**src/rtl/note_sequencer.sv**
```systemverilog
// Melody sequencer: walks a loadable note table and hands one (half-period, volume)
// command per note to the tone stage over valid/ready, holding each note for its duration.
module note_sequencer #(
    parameter int DEPTH    = 32,
    parameter int TICK_DIV = 25000,
    parameter int LOOP     = 0
) (
    input  logic                     i_Clk,
    input  logic                     i_Reset,
    input  logic                     i_Start,
    input  logic                     i_Stop,
    input  logic                     i_Wr_En,
    input  logic [$clog2(DEPTH)-1:0] i_Wr_Addr,
    input  logic [26:0]              i_Wr_Data,
    output logic [15:0]              o_Half_Period,
    output logic [2:0]               o_Volume,
    output logic                     o_Valid,
    input  logic                     i_Ready,
    output logic                     o_Busy,
    output logic                     o_Done
);

    localparam int ADDR_W  = $clog2(DEPTH);
    localparam int PRESC_W = (TICK_DIV > 1) ? $clog2(TICK_DIV) : 1;

    localparam logic [PRESC_W-1:0] PRESC_LAST = PRESC_W'(TICK_DIV - 1);
    localparam logic [ADDR_W:0]    PTR_ONE    = (ADDR_W + 1)'(1);

    localparam logic [2:0] ST_IDLE    = 3'd0;
    localparam logic [2:0] ST_READ    = 3'd1;
    localparam logic [2:0] ST_ISSUE   = 3'd2;
    localparam logic [2:0] ST_HOLD    = 3'd3;
    localparam logic [2:0] ST_SILENCE = 3'd4;

    logic [26:0]        r_Mem [DEPTH];
    logic [26:0]        r_Rd_Data;
    logic [2:0]         r_State;
    logic [ADDR_W:0]    r_Ptr;
    logic [PRESC_W-1:0] r_Presc;
    logic [7:0]         r_Dur;

    logic [2:0]         w_State_Next;
    logic [ADDR_W:0]    w_Ptr_Next;
    logic               w_Wr_Ok;
    logic               w_End;
    logic               w_Hold_Last;
    logic [2:0]         w_Ent_Vol;
    logic [15:0]        w_Ent_Hp;
    logic [7:0]         w_Ent_Dur;

    assign o_Busy      = (r_State != ST_IDLE);
    assign w_Wr_Ok     = i_Wr_En && !o_Busy && !i_Reset;
    assign w_Ent_Vol   = r_Rd_Data[26:24];
    assign w_Ent_Hp    = r_Rd_Data[23:8];
    assign w_Ent_Dur   = r_Rd_Data[7:0];
    assign w_End       = r_Ptr[ADDR_W] || (w_Ent_Dur == 8'd0);
    assign w_Hold_Last = (r_Presc == PRESC_LAST) && (r_Dur == 8'd1);

    always_ff @(posedge i_Clk) begin
        if (w_Wr_Ok) begin
            r_Mem[i_Wr_Addr] <= i_Wr_Data;
        end
    end

    // Read is addressed by the next pointer so the entry is ready during READ;
    // a write to that address in the same cycle is forwarded.
    always_ff @(posedge i_Clk) begin
        if (w_Wr_Ok && (i_Wr_Addr == w_Ptr_Next[ADDR_W-1:0])) begin
            r_Rd_Data <= i_Wr_Data;
        end else begin
            r_Rd_Data <= r_Mem[w_Ptr_Next[ADDR_W-1:0]];
        end
    end

    always_comb begin
        w_State_Next = r_State;
        w_Ptr_Next   = r_Ptr;
        case (r_State)
            ST_IDLE: begin
                if (i_Start && !i_Stop) begin
                    w_State_Next = ST_READ;
                    w_Ptr_Next   = '0;
                end
            end
            ST_READ: begin
                if (i_Stop) begin
                    w_State_Next = ST_SILENCE;
                end else if (w_End) begin
                    if ((LOOP != 0) && (r_Ptr != '0)) begin
                        w_State_Next = ST_READ;
                        w_Ptr_Next   = '0;
                    end else begin
                        w_State_Next = ST_SILENCE;
                    end
                end else begin
                    w_State_Next = ST_ISSUE;
                end
            end
            ST_ISSUE: begin
                if (i_Stop) begin
                    w_State_Next = ST_SILENCE;
                end else if (i_Ready) begin
                    w_State_Next = ST_HOLD;
                end
            end
            ST_HOLD: begin
                if (i_Stop) begin
                    w_State_Next = ST_SILENCE;
                end else if (w_Hold_Last) begin
                    w_State_Next = ST_READ;
                    w_Ptr_Next   = r_Ptr + PTR_ONE;
                end
            end
            ST_SILENCE: begin
                if (i_Ready) begin
                    w_State_Next = ST_IDLE;
                    w_Ptr_Next   = '0;
                end
            end
            default: begin
                w_State_Next = ST_IDLE;
                w_Ptr_Next   = '0;
            end
        endcase
    end

    always_ff @(posedge i_Clk) begin
        if (i_Reset) begin
            r_State       <= ST_IDLE;
            r_Ptr         <= '0;
            r_Presc       <= '0;
            r_Dur         <= '0;
            o_Valid       <= 1'b0;
            o_Done        <= 1'b0;
            o_Half_Period <= '0;
            o_Volume      <= '0;
        end else begin
            r_State <= w_State_Next;
            r_Ptr   <= w_Ptr_Next;
            o_Done  <= 1'b0;

            if (r_State == ST_HOLD) begin
                if (r_Presc == PRESC_LAST) begin
                    r_Presc <= '0;
                    r_Dur   <= r_Dur - 8'd1;
                end else begin
                    r_Presc <= r_Presc + 1'b1;
                end
            end

            if ((w_State_Next == ST_SILENCE) && (r_State != ST_SILENCE)) begin
                o_Valid       <= 1'b1;
                o_Half_Period <= '0;
                o_Volume      <= '0;
            end else if ((r_State == ST_READ) && (w_State_Next == ST_ISSUE)) begin
                o_Valid       <= 1'b1;
                o_Half_Period <= w_Ent_Hp;
                o_Volume      <= (w_Ent_Hp == 16'd0) ? 3'd0 : w_Ent_Vol;
                r_Dur         <= w_Ent_Dur;
            end else if ((r_State == ST_ISSUE) && (w_State_Next == ST_HOLD)) begin
                o_Valid <= 1'b0;
                r_Presc <= '0;
            end else if ((r_State == ST_SILENCE) && (w_State_Next == ST_IDLE)) begin
                o_Valid <= 1'b0;
                o_Done  <= 1'b1;
            end
        end
    end

endmodule

```
**config.mk**
```make
export PLATFORM = ihp-sg13g2
export DESIGN_NAME = note_sequencer
export DESIGN_NICKNAME = d
export VERILOG_FILES = /design/src/rtl/note_sequencer.sv
export SDC_FILE = /design/constraint.sdc
export NUM_CORES = 1
export LEC_CHECK = 0
export CELL_PAD_IN_SITES_DETAIL_PLACEMENT = 0
export CELL_PAD_IN_SITES_GLOBAL_PLACEMENT = 1
export CORE_MARGIN = 30
export CORE_UTILIZATION = 45
export DETAILED_ROUTE_END_ITERATION = 8
export DONT_BUFFER_PORTS = 1
export PLACE_DENSITY_LB_ADDON = 0.3
export SETUP_SLACK_MARGIN = 0.05
export SLEW_MARGIN = 20
export SYNTH_ARGS = -nofsm -noshare
export SYNTH_HDL_FRONTEND = slang
export SYNTH_SLANG_ARGS = --single-unit
```
**constraint.sdc**
```tcl
create_clock -name i_Clk -period 3.6 [get_ports i_Clk]
set_input_delay 0.72 -clock i_Clk [delete_from_list [all_inputs] [get_ports i_Clk]]
set_output_delay 0.72 -clock i_Clk [all_outputs]
set_load 0.02 [all_outputs]
```
==> results of run 1 <==
## power by group through the flow
stage / sequential, W / clock, W / combinational [W]
after floorplan: 0.0158 / 0 / 0.00119
after global placement: 0.0160 / 0 / 0.00128
after detailed placement: 0.0160 / 0 / 0.00129
after CTS: 0.0159 / 0.0106 / 0.00131
after global routing: 0.0160 / 0.0110 / 0.00145
final: 0.0159 / 0.0106 / 0.00132
## layout make-up
class                   count  share of cell area, %
flip-flops and latches    922                   48.6
multi-input cells        1823                   32.6
clock buffers             178                   8.70
tie cells                 922                   7.21
repair buffers            289                   2.71
inverters                  16                 0.0997
## Yosys cell counts (all sizes together), types with 16 or more instances
cell type,count
mux2,1011
dfrbpq,922
buf,337
mux4,154
nor2,153
nand2,84
o21ai,79
nand2b,74
nand3,59
a22oi,41
nor2b,26
nand4,22
nor4,22
a21oi,16
inv,16
## cells in the final DEF (no fill, tap or decap), types with 22 or more instances in the layout
cell / instances
mux2_1: 1011
dfrbpq_1: 922
tiehi: 922
buf_1: 194
buf_16: 178
mux4_1: 154
nor2_1: 149
nand2_1: 82
o21ai_1: 79
nand2b_1: 73
buf_2: 67
nand3_1: 59
a22oi_1: 41
nor2b_1: 25
nand4_1: 22
## sequential cells by signal (all words and copies together), names as in the netlist, named ones only
| register | flops |
|---|---|
| r_State | 3 |
| o_Volume | 3 |
| o_Half_Period | 16 |
| r_Ptr | 6 |
| o_Done | 1 |
| o_Valid | 1 |
| r_Dur | 8 |
| r_Mem | 864 |
| r_Presc | 15 |
## per-layer routing
| layer | vias up | wire [um] | share of wire (%) |
|---|---|---|---|
| Metal5 | - | 0 | 0 |
| Metal4 | 0 | 2440 | 1.4 |
| Metal3 | 264 | 79900 | 47 |
| Metal2 | 12187 | 87900 | 52 |
| Metal1 | 13201 | - | - |
## worst reg2reg max path, stage delays in order, from the launching register on
cell and delay [ns]:
dfrbpq_1 0.29, buf_2 0.20, buf_1 0.19, buf_1 0.25, mux2_1 0.21, o21ai_1 0.10
nor4_1 0.07, nor4_2 0.28, nand4_1 0.27, o21ai_1 0.37, buf_2 0.24, buf_1 0.20
a21o_1 0.12, a22oi_1 0.05
## kinds of logic after synthesis
logic type / after synthesis
DFF: 922
and+or+nand+nor: 484
AOI/OAI and AO/OA: 150
muxes: 1165
buffers and inverters: 354
other: 1
xor gates and xnor gates: 24
## stage by stage
stage          hold slack (ns)  util [%]
2_1_floorplan            0.295         -
3_3_place_gp             0.307      48.2
3_5_place_dp             0.308      48.2
4_1_cts                  0.278      52.7
5_1_grt                  0.265      52.7
6_report                 0.313      52.7
## final timing paths
kind	to	slack, ns	from
max	o_Half_Period[9]$_SDFFE_PP0P_	0.60	flop
min	r_Mem[16][16]$_DFFE_PP_	0.31	r_Mem[16][16]$_DFFE_PP_
max reg2reg	o_Half_Period[9]$_SDFFE_PP0P_	0.60	flop
min reg2reg	r_Mem[16][16]$_DFFE_PP_	0.31	r_Mem[16][16]$_DFFE_PP_
==> out/results.ini, run 1 <==
[grt]
grt_max_degree=33
grt_usage_pct=9.42
grt_first_pass_wirelength_mm=240
busiest_layer=Metal2
grt_pass1_vias=27690
grtUsagemetal4_pct=0.126
grt-ovfl-total=0
grtUsagemetal3_pct=16.2
use_metal2_pct=21.8
antenna_found_initial=0

[clock_network]
cts-resized-gates=0
clockRootBuffer=buf_16
cts_sinks=922
clk_pin_slew_ns=0.02
htreeDepth=5
ctsHoldBuffers=0
clock_latency_ns=0.41
cts_setup_buffers=0
cts_tree=done
cts_buffers=165
cts.path.max_buffers=4

[finish]
fin_cells=4150
final_area_um2=92900
antennaDiodeCount=0
drive_gt1_share_pct=7.18
layout.nets=4177
syn2layout_area_growth_pct=17.0
multi_input_area_um2=30300
seq_area_um2=45200
fillers=8963

[critical_path]
crit_top_cell=buf_1
cp.arrival_ns=3.26
path_class=flop to flop
cp_cell_sequence=buf_2 -> buf_1 -> buf_1 -> mux2_1 -> o21ai_1 -> nor4_1 -> nor4_2 -> nand4_1 -> o21ai_1 -> buf_2 -> buf_1 -> a21o_1 -> a22oi_1
cp-start-kind=flop
r2r_cells=13
path_max_fanout=8
critPathBufInv=5
crit_path_end_kind=flop
cp_top_family=buffers and inverters
slowest_stage=o21ai_1
path_depth=13
critPathMaxStageDelay_ns=0.37
worstPathRequired_ns=3.86

[routing]
drtAntennaViolNets=0
drt_first_pass_iters=4
drtIter0Drc=1148
vias=25652
drc=0
via_per_inst=6.18
wire_per_inst_um=41.0
wl_mm=170

[sta]
fin_crit_ns=3.00
fin_skew_ns=0.00908
hold_viol_final=0
slew_headroom_pct=68.1
rsz0062_at_grt=false
fmax_ghz=0.333
drv_fanout=1
setup_viol=0
setup_tns_ns=0
worstMarginPinSlew_ns=0.801
finalMaxSlewViolations=0
period_share_pct=83.4
worst_slack_ns=0.598

[pwr]
power.density_nw_per_um2=300
p_clk_share_pct=38.1
ir_drop_mv=5.26
p_sw_w=0.00429
intPower_w=0.0235
p_seq_share_pct=57.2
p_comb_share_pct=4.8
p_total_w=0.0278
switching_share_pct=15.4
leakagePower_nw=5850

[floorplan]
start_util_pct=45.1
die_area_um2=230000
die_h_um=480
fp.coreArea_um2=176000
ios=60
num_rows=111
taps=0
die_w_um=480

[synthesis]
netlist_area_um2=79400
synth_top_cell_by_area=dfrbpq_1
yosys-top-cells-area=dfrbpq_1, mux2_1, mux4_1
synth_area_per_cell_um2=25.6
synth-simple-area-share_pct=5.35
ys.flop_type=dfrbpq_1
synth_comb_area_leader=multiplexers
synthCells=3100
netlist-cell-type-count=40
synth-seq-area-share_pct=56.9
synth.area.mux_share_pct=30.5
synth-seq-cells=922
synth_xor_area_share_pct=0.439
synth_compound_area_share_pct=1.89
yosysWarnings=1
synth_top_area_share_pct=56.9

[placement]
place_area_um2=84800
io_buffer_count=0
dp_hpwl_mm=123
post-place-ws_ns=0.739
place_congestion=0.467
placed_cells=3972

[worst_hold_path]
holdCritPathClass=flop to flop
hold_depth=1

[outcome]
status=complete, but fails checks
violations=fanout limit

[flow_run]
drv_cap=0

No activity file was read; power rests on OpenSTA's default activity.
==> run 2, diff against run 1 <==
Clock period 3.6 ns to 3.02 ns, I/O delays scaled along.
==> run 2 against run 1 <==
  * The flow still finishes with violations (fanout limit)
  * Die area unchanged
  * Clock power up 19%
  * Critical path depth down 1
  * Worst hold slack worse by 0.065 ns
==> out/results.ini, run 2 (synthesis gave the netlist of run 1 again) <==
[clock_network]
ctsHoldBuffers=0  ; unchanged
cts_tree=done  ; unchanged
clockRootBuffer=buf_16  ; unchanged
cts_sinks=922  ; unchanged
cts_setup_buffers=0  ; unchanged
htreeDepth=5  ; unchanged
cts-resized-gates=0  ; unchanged
cts.path.max_buffers=4  ; unchanged
clk_pin_slew_ns=0.02  ; about the same
clock_latency_ns=0.41  ; about the same
cts_buffers=165  ; unchanged

[floorplan]
taps=0  ; unchanged
die_w_um=480  ; unchanged
ios=60  ; unchanged
die_area_um2=230000  ; unchanged
start_util_pct=45.1  ; unchanged
fp.coreArea_um2=176000  ; unchanged
num_rows=111  ; unchanged
die_h_um=480  ; unchanged

[sta]
fmax_ghz=0.363  ; was 0.333 GHz
setup_tns_ns=0  ; unchanged
slew_headroom_pct=71.8  ; was 68.1%
finalMaxSlewViolations=0  ; unchanged
worstMarginPinSlew_ns=0.708  ; was 0.801 ns
drv_fanout=1  ; unchanged
fin_skew_ns=0.0149  ; was 0.00908 ns
setup_viol=0  ; unchanged
hold_viol_final=0  ; unchanged
worst_slack_ns=0.268  ; was 0.598 ns
rsz0062_at_grt=false  ; unchanged
fin_crit_ns=2.75  ; was 3.00 ns
period_share_pct=91.1  ; was 83.4%

[pwr]
switching_share_pct=15.3  ; was 15.4%
ir_drop_mv=5.53  ; was 5.26 mV
intPower_w=0.0280  ; was 0.0235 W
power.density_nw_per_um2=356  ; was 300 nW/um^2
p_sw_w=0.00508  ; was 0.00429 W
leakagePower_nw=5830  ; was 5850 nW
p_comb_share_pct=4.8  ; about the same
p_seq_share_pct=57.2  ; about the same
p_clk_share_pct=38.0  ; was 38.1%

[grt]
grt_usage_pct=9.36  ; was 9.42%
grt_pass1_vias=27795  ; was 27,690
grtUsagemetal4_pct=0.0719  ; was 0.126%
antenna_found_initial=0  ; unchanged
grt_max_degree=33  ; unchanged
use_metal2_pct=21.3  ; was 21.8%
busiest_layer=Metal2  ; unchanged
grtUsagemetal3_pct=16.4  ; was 16.2%
grt_first_pass_wirelength_mm=239  ; was 240 mm
grt-ovfl-total=0  ; unchanged

[critical_path]
worstPathRequired_ns=3.28  ; was 3.86 ns
path_class=flop to flop  ; unchanged
path_max_fanout=8  ; unchanged
crit_path_end_kind=flop  ; unchanged
cp.arrival_ns=3.01  ; was 3.26 ns
cp-start-kind=flop  ; unchanged

[finish]
fillers=8995  ; was 8,963
reg.largest.list=r_Mem x864, o_Half_Period x16, r_Presc x15  ; unchanged
drive_gt1_share_pct=7.54  ; was 7.18%
final_area_um2=93000  ; was 92,900 um^2
layout.nets=4202  ; was 4,177
largest_register_ffs=864  ; unchanged
syn2layout_area_growth_pct=17.3  ; was 17.0%
antennaDiodeCount=0  ; unchanged
largest-register=r_Mem  ; unchanged
fin_cells=4175  ; was 4,150
final_cell_mix=mux2_1, dfrbpq_1, tiehi  ; unchanged
layout_commonest_cell=mux2_1  ; unchanged

[routing]
drtIter0Drc=1181  ; was 1,148
wire_per_inst_um=40.3  ; was 41.0 um
wl_mm=168  ; was 170 mm
via_per_inst=6.15  ; was 6.18
drc=0  ; unchanged
vias=25673  ; was 25,652
drt_first_pass_iters=5  ; was 4
drtAntennaViolNets=0  ; unchanged

[placement]
place_area_um2=85000  ; was 84,800 um^2
io_buffer_count=0  ; unchanged
place_congestion=0.476  ; was 0.467
dp_hpwl_mm=123  ; about the same
placed_cells=3997  ; was 3,972
post-place-ws_ns=0.348  ; was 0.739 ns

[outcome]
status=complete, but fails checks  ; unchanged
violations=fanout limit  ; unchanged

[worst_hold_path]
holdCritPathClass=input pin to flop  ; was flop to flop

[flow_run]
drv_cap=0  ; unchanged

run 2: cell types whose count changed in the layout (fill, tap and decap cells not counted), sizes merged:
cell  previous run  this run
buf            467       492
run 2: path summary, 6_finish.rpt:
| check | slack, ns | cells after the start | start | endpoint |
|---|---|---|---|---|
| max | 0.27 | 12 | flop | o_Half_Period[10]$_SDFFE_PP0P_ |
| min | 0.25 | 1 | i_Reset | r_State[2]$_SDFF_PP0_ |
| max reg2reg | 0.27 | 12 | flop | o_Half_Period[10]$_SDFFE_PP0P_ |
| min reg2reg | 0.31 | 1 | r_Mem[5][3]$_DFFE_PP_ | r_Mem[5][3]$_DFFE_PP_ |
run 2: metal layers:
layer   vias up  wire length, um
Metal5        -              231
Metal2    12093            84800
Metal3      333            80400
Metal1    13241                -
Metal4        6             2780
run 2: worst max-delay path, cell delays in order (launching register included):
cell and delay [ns]:
dfrbpq_1 0.36, buf_2 0.22, buf_1 0.15, buf_1 0.17
buf_2 0.14, nand2b_1 0.08, nand3_1 0.08, nand4_1 0.08
mux4_1 0.25, nand4_1 0.19, o21ai_1 0.48, buf_2 0.29
a22oi_1 0.10
run 2: cell type report:
cell class	count	area (um^2)	area share, %
tie	922	6690	7.19
sequential	922	45200	48.5
timing repair buffer	314	2710	2.91
clock buffer	178	8070	8.68
multi-input combinational	1823	30300	32.6
inverter	16	92.5	0.0995
run 2: metrics by stage:
stage          total power [W]  hold WS [ns]  utilization (%)
2_1_floorplan           0.0203         0.295                -
3_3_place_gp            0.0206         0.306             48.3
3_5_place_dp            0.0206         0.307             48.3
4_1_cts                 0.0332         0.162             52.9
5_1_grt                 0.0339         0.146             52.9
6_report                0.0331         0.248             52.9
run 2: power by group through the flow:
stage | Combinational, W | Clock, W | Sequential (W)
global route | 0.00173 | 0.0131 | 0.0191
floorplan | 0.00142 | 0 | 0.0189
global placement | 0.00152 | 0 | 0.0191
CTS | 0.00157 | 0.0126 | 0.0190
finish | 0.00158 | 0.0126 | 0.0190
detailed placement | 0.00155 | 0 | 0.0191
==> run 3, diff against run 2 <==
Settings changed: ABC_AREA from default to 1.
==> run 3 against run 2 <==
  * The flow still finishes with violations (fanout limit)
  * Non-clock buffer count up 432
  * Critical endpoint is now o_Half_Period[3]$_SDFFE_PP0P_
  * Area after synthesis up 1.7%
  * Critical path type unchanged
  * Combinational power up 10%
  * Highest routed layer unchanged
==> out/results.ini, run 3 <==
[outcome]
status=complete, but fails checks  ; unchanged
violations=fanout limit  ; unchanged

[clock_network]
cts-resized-gates=0  ; unchanged
clk_pin_slew_ns=0.02  ; about the same
cts_tree=done  ; unchanged
ctsHoldBuffers=0  ; unchanged
cts.path.max_buffers=4  ; unchanged
htreeDepth=5  ; unchanged
clock_latency_ns=0.41  ; about the same
clockRootBuffer=buf_16  ; unchanged
cts_buffers=165  ; unchanged
cts_setup_buffers=0  ; unchanged
cts_sinks=922  ; unchanged

[sta]
fin_skew_ns=0.00722  ; was 0.0149 ns
setup_viol=0  ; unchanged
fin_crit_ns=2.83  ; was 2.75 ns
hold_viol_final=0  ; unchanged
finalMaxSlewViolations=0  ; unchanged
worstMarginPinSlew_ns=0.642  ; was 0.708 ns
fmax_ghz=0.353  ; was 0.363 GHz
slew_headroom_pct=74.4  ; was 71.8%
drv_fanout=2  ; was 1
period_share_pct=93.8  ; was 91.1%
worst_slack_ns=0.186  ; was 0.268 ns
rsz0062_at_grt=true  ; was false
setup_tns_ns=0  ; unchanged

[synthesis]
synth_common_cells=nand2_1, o21ai_1, dfrbpq_1  ; was mux2_1, dfrbpq_1, mux4_1
netlist-cell-type-count=30  ; was 40
synthCells=5164  ; was 3,100
synth_most_common_cell=nand2_1  ; was mux2_1
yosys-top-cells-area=dfrbpq_1, o21ai_1, nand2_1  ; was dfrbpq_1, mux2_1, mux4_1
synth-seq-cells=922  ; unchanged
synth-seq-area-share_pct=56.0  ; was 56.9%
synth_top_cell_by_area=dfrbpq_1  ; unchanged
synth_top_area_share_pct=56.0  ; was 56.9%
yosysWarnings=1  ; unchanged
ys.flop_type=dfrbpq_1  ; unchanged
netlist_area_um2=80700  ; was 79,400 um^2
synth_area_per_cell_um2=15.6  ; was 25.6 um^2

[critical_path]
r2r_cells=19  ; was 12
slowest_stage=dfrbpq_1  ; was o21ai_1
critPathMaxStageDelay_ns=0.28  ; was 0.48 ns
cp_cell_sequence=buf_8 -> buf_1 -> buf_1 -> buf_1 -> nor2_1 -> nand3b_1 -> nand3_1 -> nand3_1 -> nand3_1 -> nand2_1 -> nand2_1 -> nor2_1 -> nand2_1 -> nand3_1 -> inv_2 -> buf_2 -> buf_1 -> nand2_1 -> a21oi_1  ; was buf_2 -> buf_1 -> buf_1 -> buf_2 -> nand2b_1 -> nand3_1 -> nand4_1 -> mux4_1 -> nand4_1 -> o21ai_1 -> buf_2 -> a22oi_1
crit_path_end_kind=flop  ; unchanged
cp_top_family=simple AND/OR/NAND/NOR gates  ; was buffers and inverters
regToRegSetupSlack_ns=0.19  ; was 0.27 ns
r2r_end=o_Half_Period[3]$_SDFFE_PP0P_  ; was o_Half_Period[10]$_SDFFE_PP0P_
critPathBufInv=7  ; was 5
cp-start-kind=flop  ; unchanged
cp.arrival_ns=3.11  ; was 3.01 ns
worstPathRequired_ns=3.29  ; was 3.28 ns
path_max_fanout=8  ; unchanged
path_class=flop to flop  ; unchanged

[pwr]
p_sw_w=0.00560  ; was 0.00508 W
intPower_w=0.0277  ; was 0.0280 W
p_clk_share_pct=37.9  ; was 38.0%
ir_drop_mv=19.1  ; was 5.53 mV
p_seq_share_pct=56.9  ; was 57.2%
switching_share_pct=16.8  ; was 15.3%
leakagePower_nw=5540  ; was 5830 nW
power.density_nw_per_um2=343  ; was 356 nW/um^2
p_comb_share_pct=5.2  ; was 4.8%

[finish]
seq_area_um2=45200  ; unchanged
multi_input_area_um2=29800  ; was 30,300 um^2
fin_cells=6525  ; was 4,175
drive_gt1_share_pct=4.71  ; was 7.54%
largest-register=r_Mem  ; unchanged
fin_util_pct=54.7  ; was 52.9%
final_cell_mix=nand2_1, o21ai_1, dfrbpq_1, tiehi, buf_1  ; was mux2_1, dfrbpq_1, tiehi
layout_commonest_cell=nand2_1  ; was mux2_1
reg.largest.list=r_Mem x864, o_Half_Period x16, r_Presc x15  ; unchanged
layout.nets=6549  ; was 4,202
fillers=9808  ; was 8,995
syn2layout_area_growth_pct=20.2  ; was 17.3%
largest_register_ffs=864  ; unchanged

[flow_run]
drv_cap=0  ; unchanged

[floorplan]
die_area_um2=234000  ; was 230,000 um^2
die_h_um=484  ; was 480 um
taps=0  ; unchanged
start_util_pct=45.5  ; was 45.1%
die_w_um=484  ; was 480 um
fp.coreArea_um2=177000  ; was 176,000 um^2
num_rows=111  ; unchanged
ios=60  ; unchanged

[routing]
drtIter0Drc=2058  ; was 1,181
vias=38526  ; was 25,673
drtAntennaViolNets=0  ; unchanged
drc=0  ; unchanged
drt_first_pass_iters=4  ; was 5
via_per_inst=5.90  ; was 6.15
wl_mm=194  ; was 168 mm
wire_per_inst_um=29.7  ; was 40.3 um

[grt]
use_metal2_pct=24.1  ; was 21.3%
grt_pass1_vias=37934  ; was 27,795
grt_usage_pct=10.4  ; was 9.36%
busiest_layer=Metal2  ; unchanged
antenna_found_initial=2  ; was 0
grt-ovfl-total=0  ; unchanged
grtUsagemetal3_pct=17.8  ; was 16.4%
grt_max_degree=17  ; was 33
grt_first_pass_wirelength_mm=284  ; was 239 mm
grtUsagemetal4_pct=0.411  ; was 0.0719%

[placement]
dp_hpwl_mm=147  ; was 123 mm
io_buffer_count=0  ; unchanged
place_congestion=0.473  ; was 0.476
post-place-ws_ns=0.186  ; was 0.348 ns
placed_cells=6344  ; was 3,997

[worst_hold_path]
hold_start=i_Reset  ; unchanged
hold_end=r_Ptr[1]$_SDFF_PP0_  ; was r_State[2]$_SDFF_PP0_
holdCritPathClass=input pin to flop  ; unchanged
hold_depth=1  ; unchanged

==> run 3: worst register-to-register path, stage delays in order (launching register included) <==
cell	delay, ns
dfrbpq_1	0.28
buf_8	0.14
buf_1	0.16
buf_1	0.17
buf_1	0.18
nor2_1	0.07
nand3b_1	0.10
nand3_1	0.06
nand3_1	0.13
nand3_1	0.08
nand2_1	0.17
nand2_1	0.07
nor2_1	0.05
nand2_1	0.10
nand3_1	0.13
inv_2	0.08
buf_2	0.18
buf_1	0.20
nand2_1	0.24
a21oi_1	0.13
==> run 3: worst max-delay path by stage <==
stage / start / end / slack [ns] / cells past startpoint
3_3_place_gp: flop / o_Half_Period[1]$_SDFFE_PP0P_ / 0.21 / 18
6_report: flop / o_Half_Period[3]$_SDFFE_PP0P_ / 0.19 / 19
5_1_grt: flop / o_Half_Period[1]$_SDFFE_PP0P_ / -0.04 / 19
3_5_place_dp: flop / o_Half_Period[1]$_SDFFE_PP0P_ / 0.19 / 19
4_1_cts: flop / o_Half_Period[1]$_SDFFE_PP0P_ / 0.18 / 19
2_1_floorplan: i_Reset / r_Mem[13][10]$_DFFE_PP_ / 1.33 / 8
==> run 3: kinds of logic (layout without fill, tap and decap cells) <==
family	count (synthesis)	count (layout)	share of synthesized area, %
muxes	2	2	0.0450
xor gates and xnor gates	3	3	0.0540
AOI/OAI and AO/OA	1567	1567	18.0
and+or+nand+nor	1912	1912	18.9
buffers and inverters	757	1194	7.08
other	1	925	0.00899
DFF	922	922	56.0
==> run 3: metal layers <==
metal / wire length, um / share of wire (%)
Metal5: 120 / 0.062
Metal4: 7020 / 3.6
Metal3: 90000 / 46
Metal2: 96700 / 50
==> run 3: power groups by stage <==
stage,registers [W],clock network [W],logic (W)
finish,0.0190,0.0126,0.00174
global route,0.0191,0.0131,0.00198
detailed placement,0.0191,0,0.00169
global placement,0.0191,0,0.00164
CTS,0.0190,0.0126,0.00170
floorplan,0.0189,0,0.00132
==> run 3: area by class of cell <==
cell class	instances	share of cell area (%)
timing repair buffer	746	5.96
tie	922	6.89
inverter	270	1.52
antenna	3	0.0168
multi-input combinational	3484	30.8
sequential	922	46.5
clock buffer	178	8.32
==> run 3: metrics by stage <==
stage | hold slack (ns) | cell area (um^2) | power, W
3_3_place_gp | 0.275 | 88900 | 0.0207
3_5_place_dp | 0.278 | 88900 | 0.0208
2_1_floorplan | 0.262 | 87400 | 0.0202
5_1_grt | 0.155 | 97000 | 0.0342
6_report | 0.248 | 97100 | 0.0333
4_1_cts | 0.154 | 97000 | 0.0333
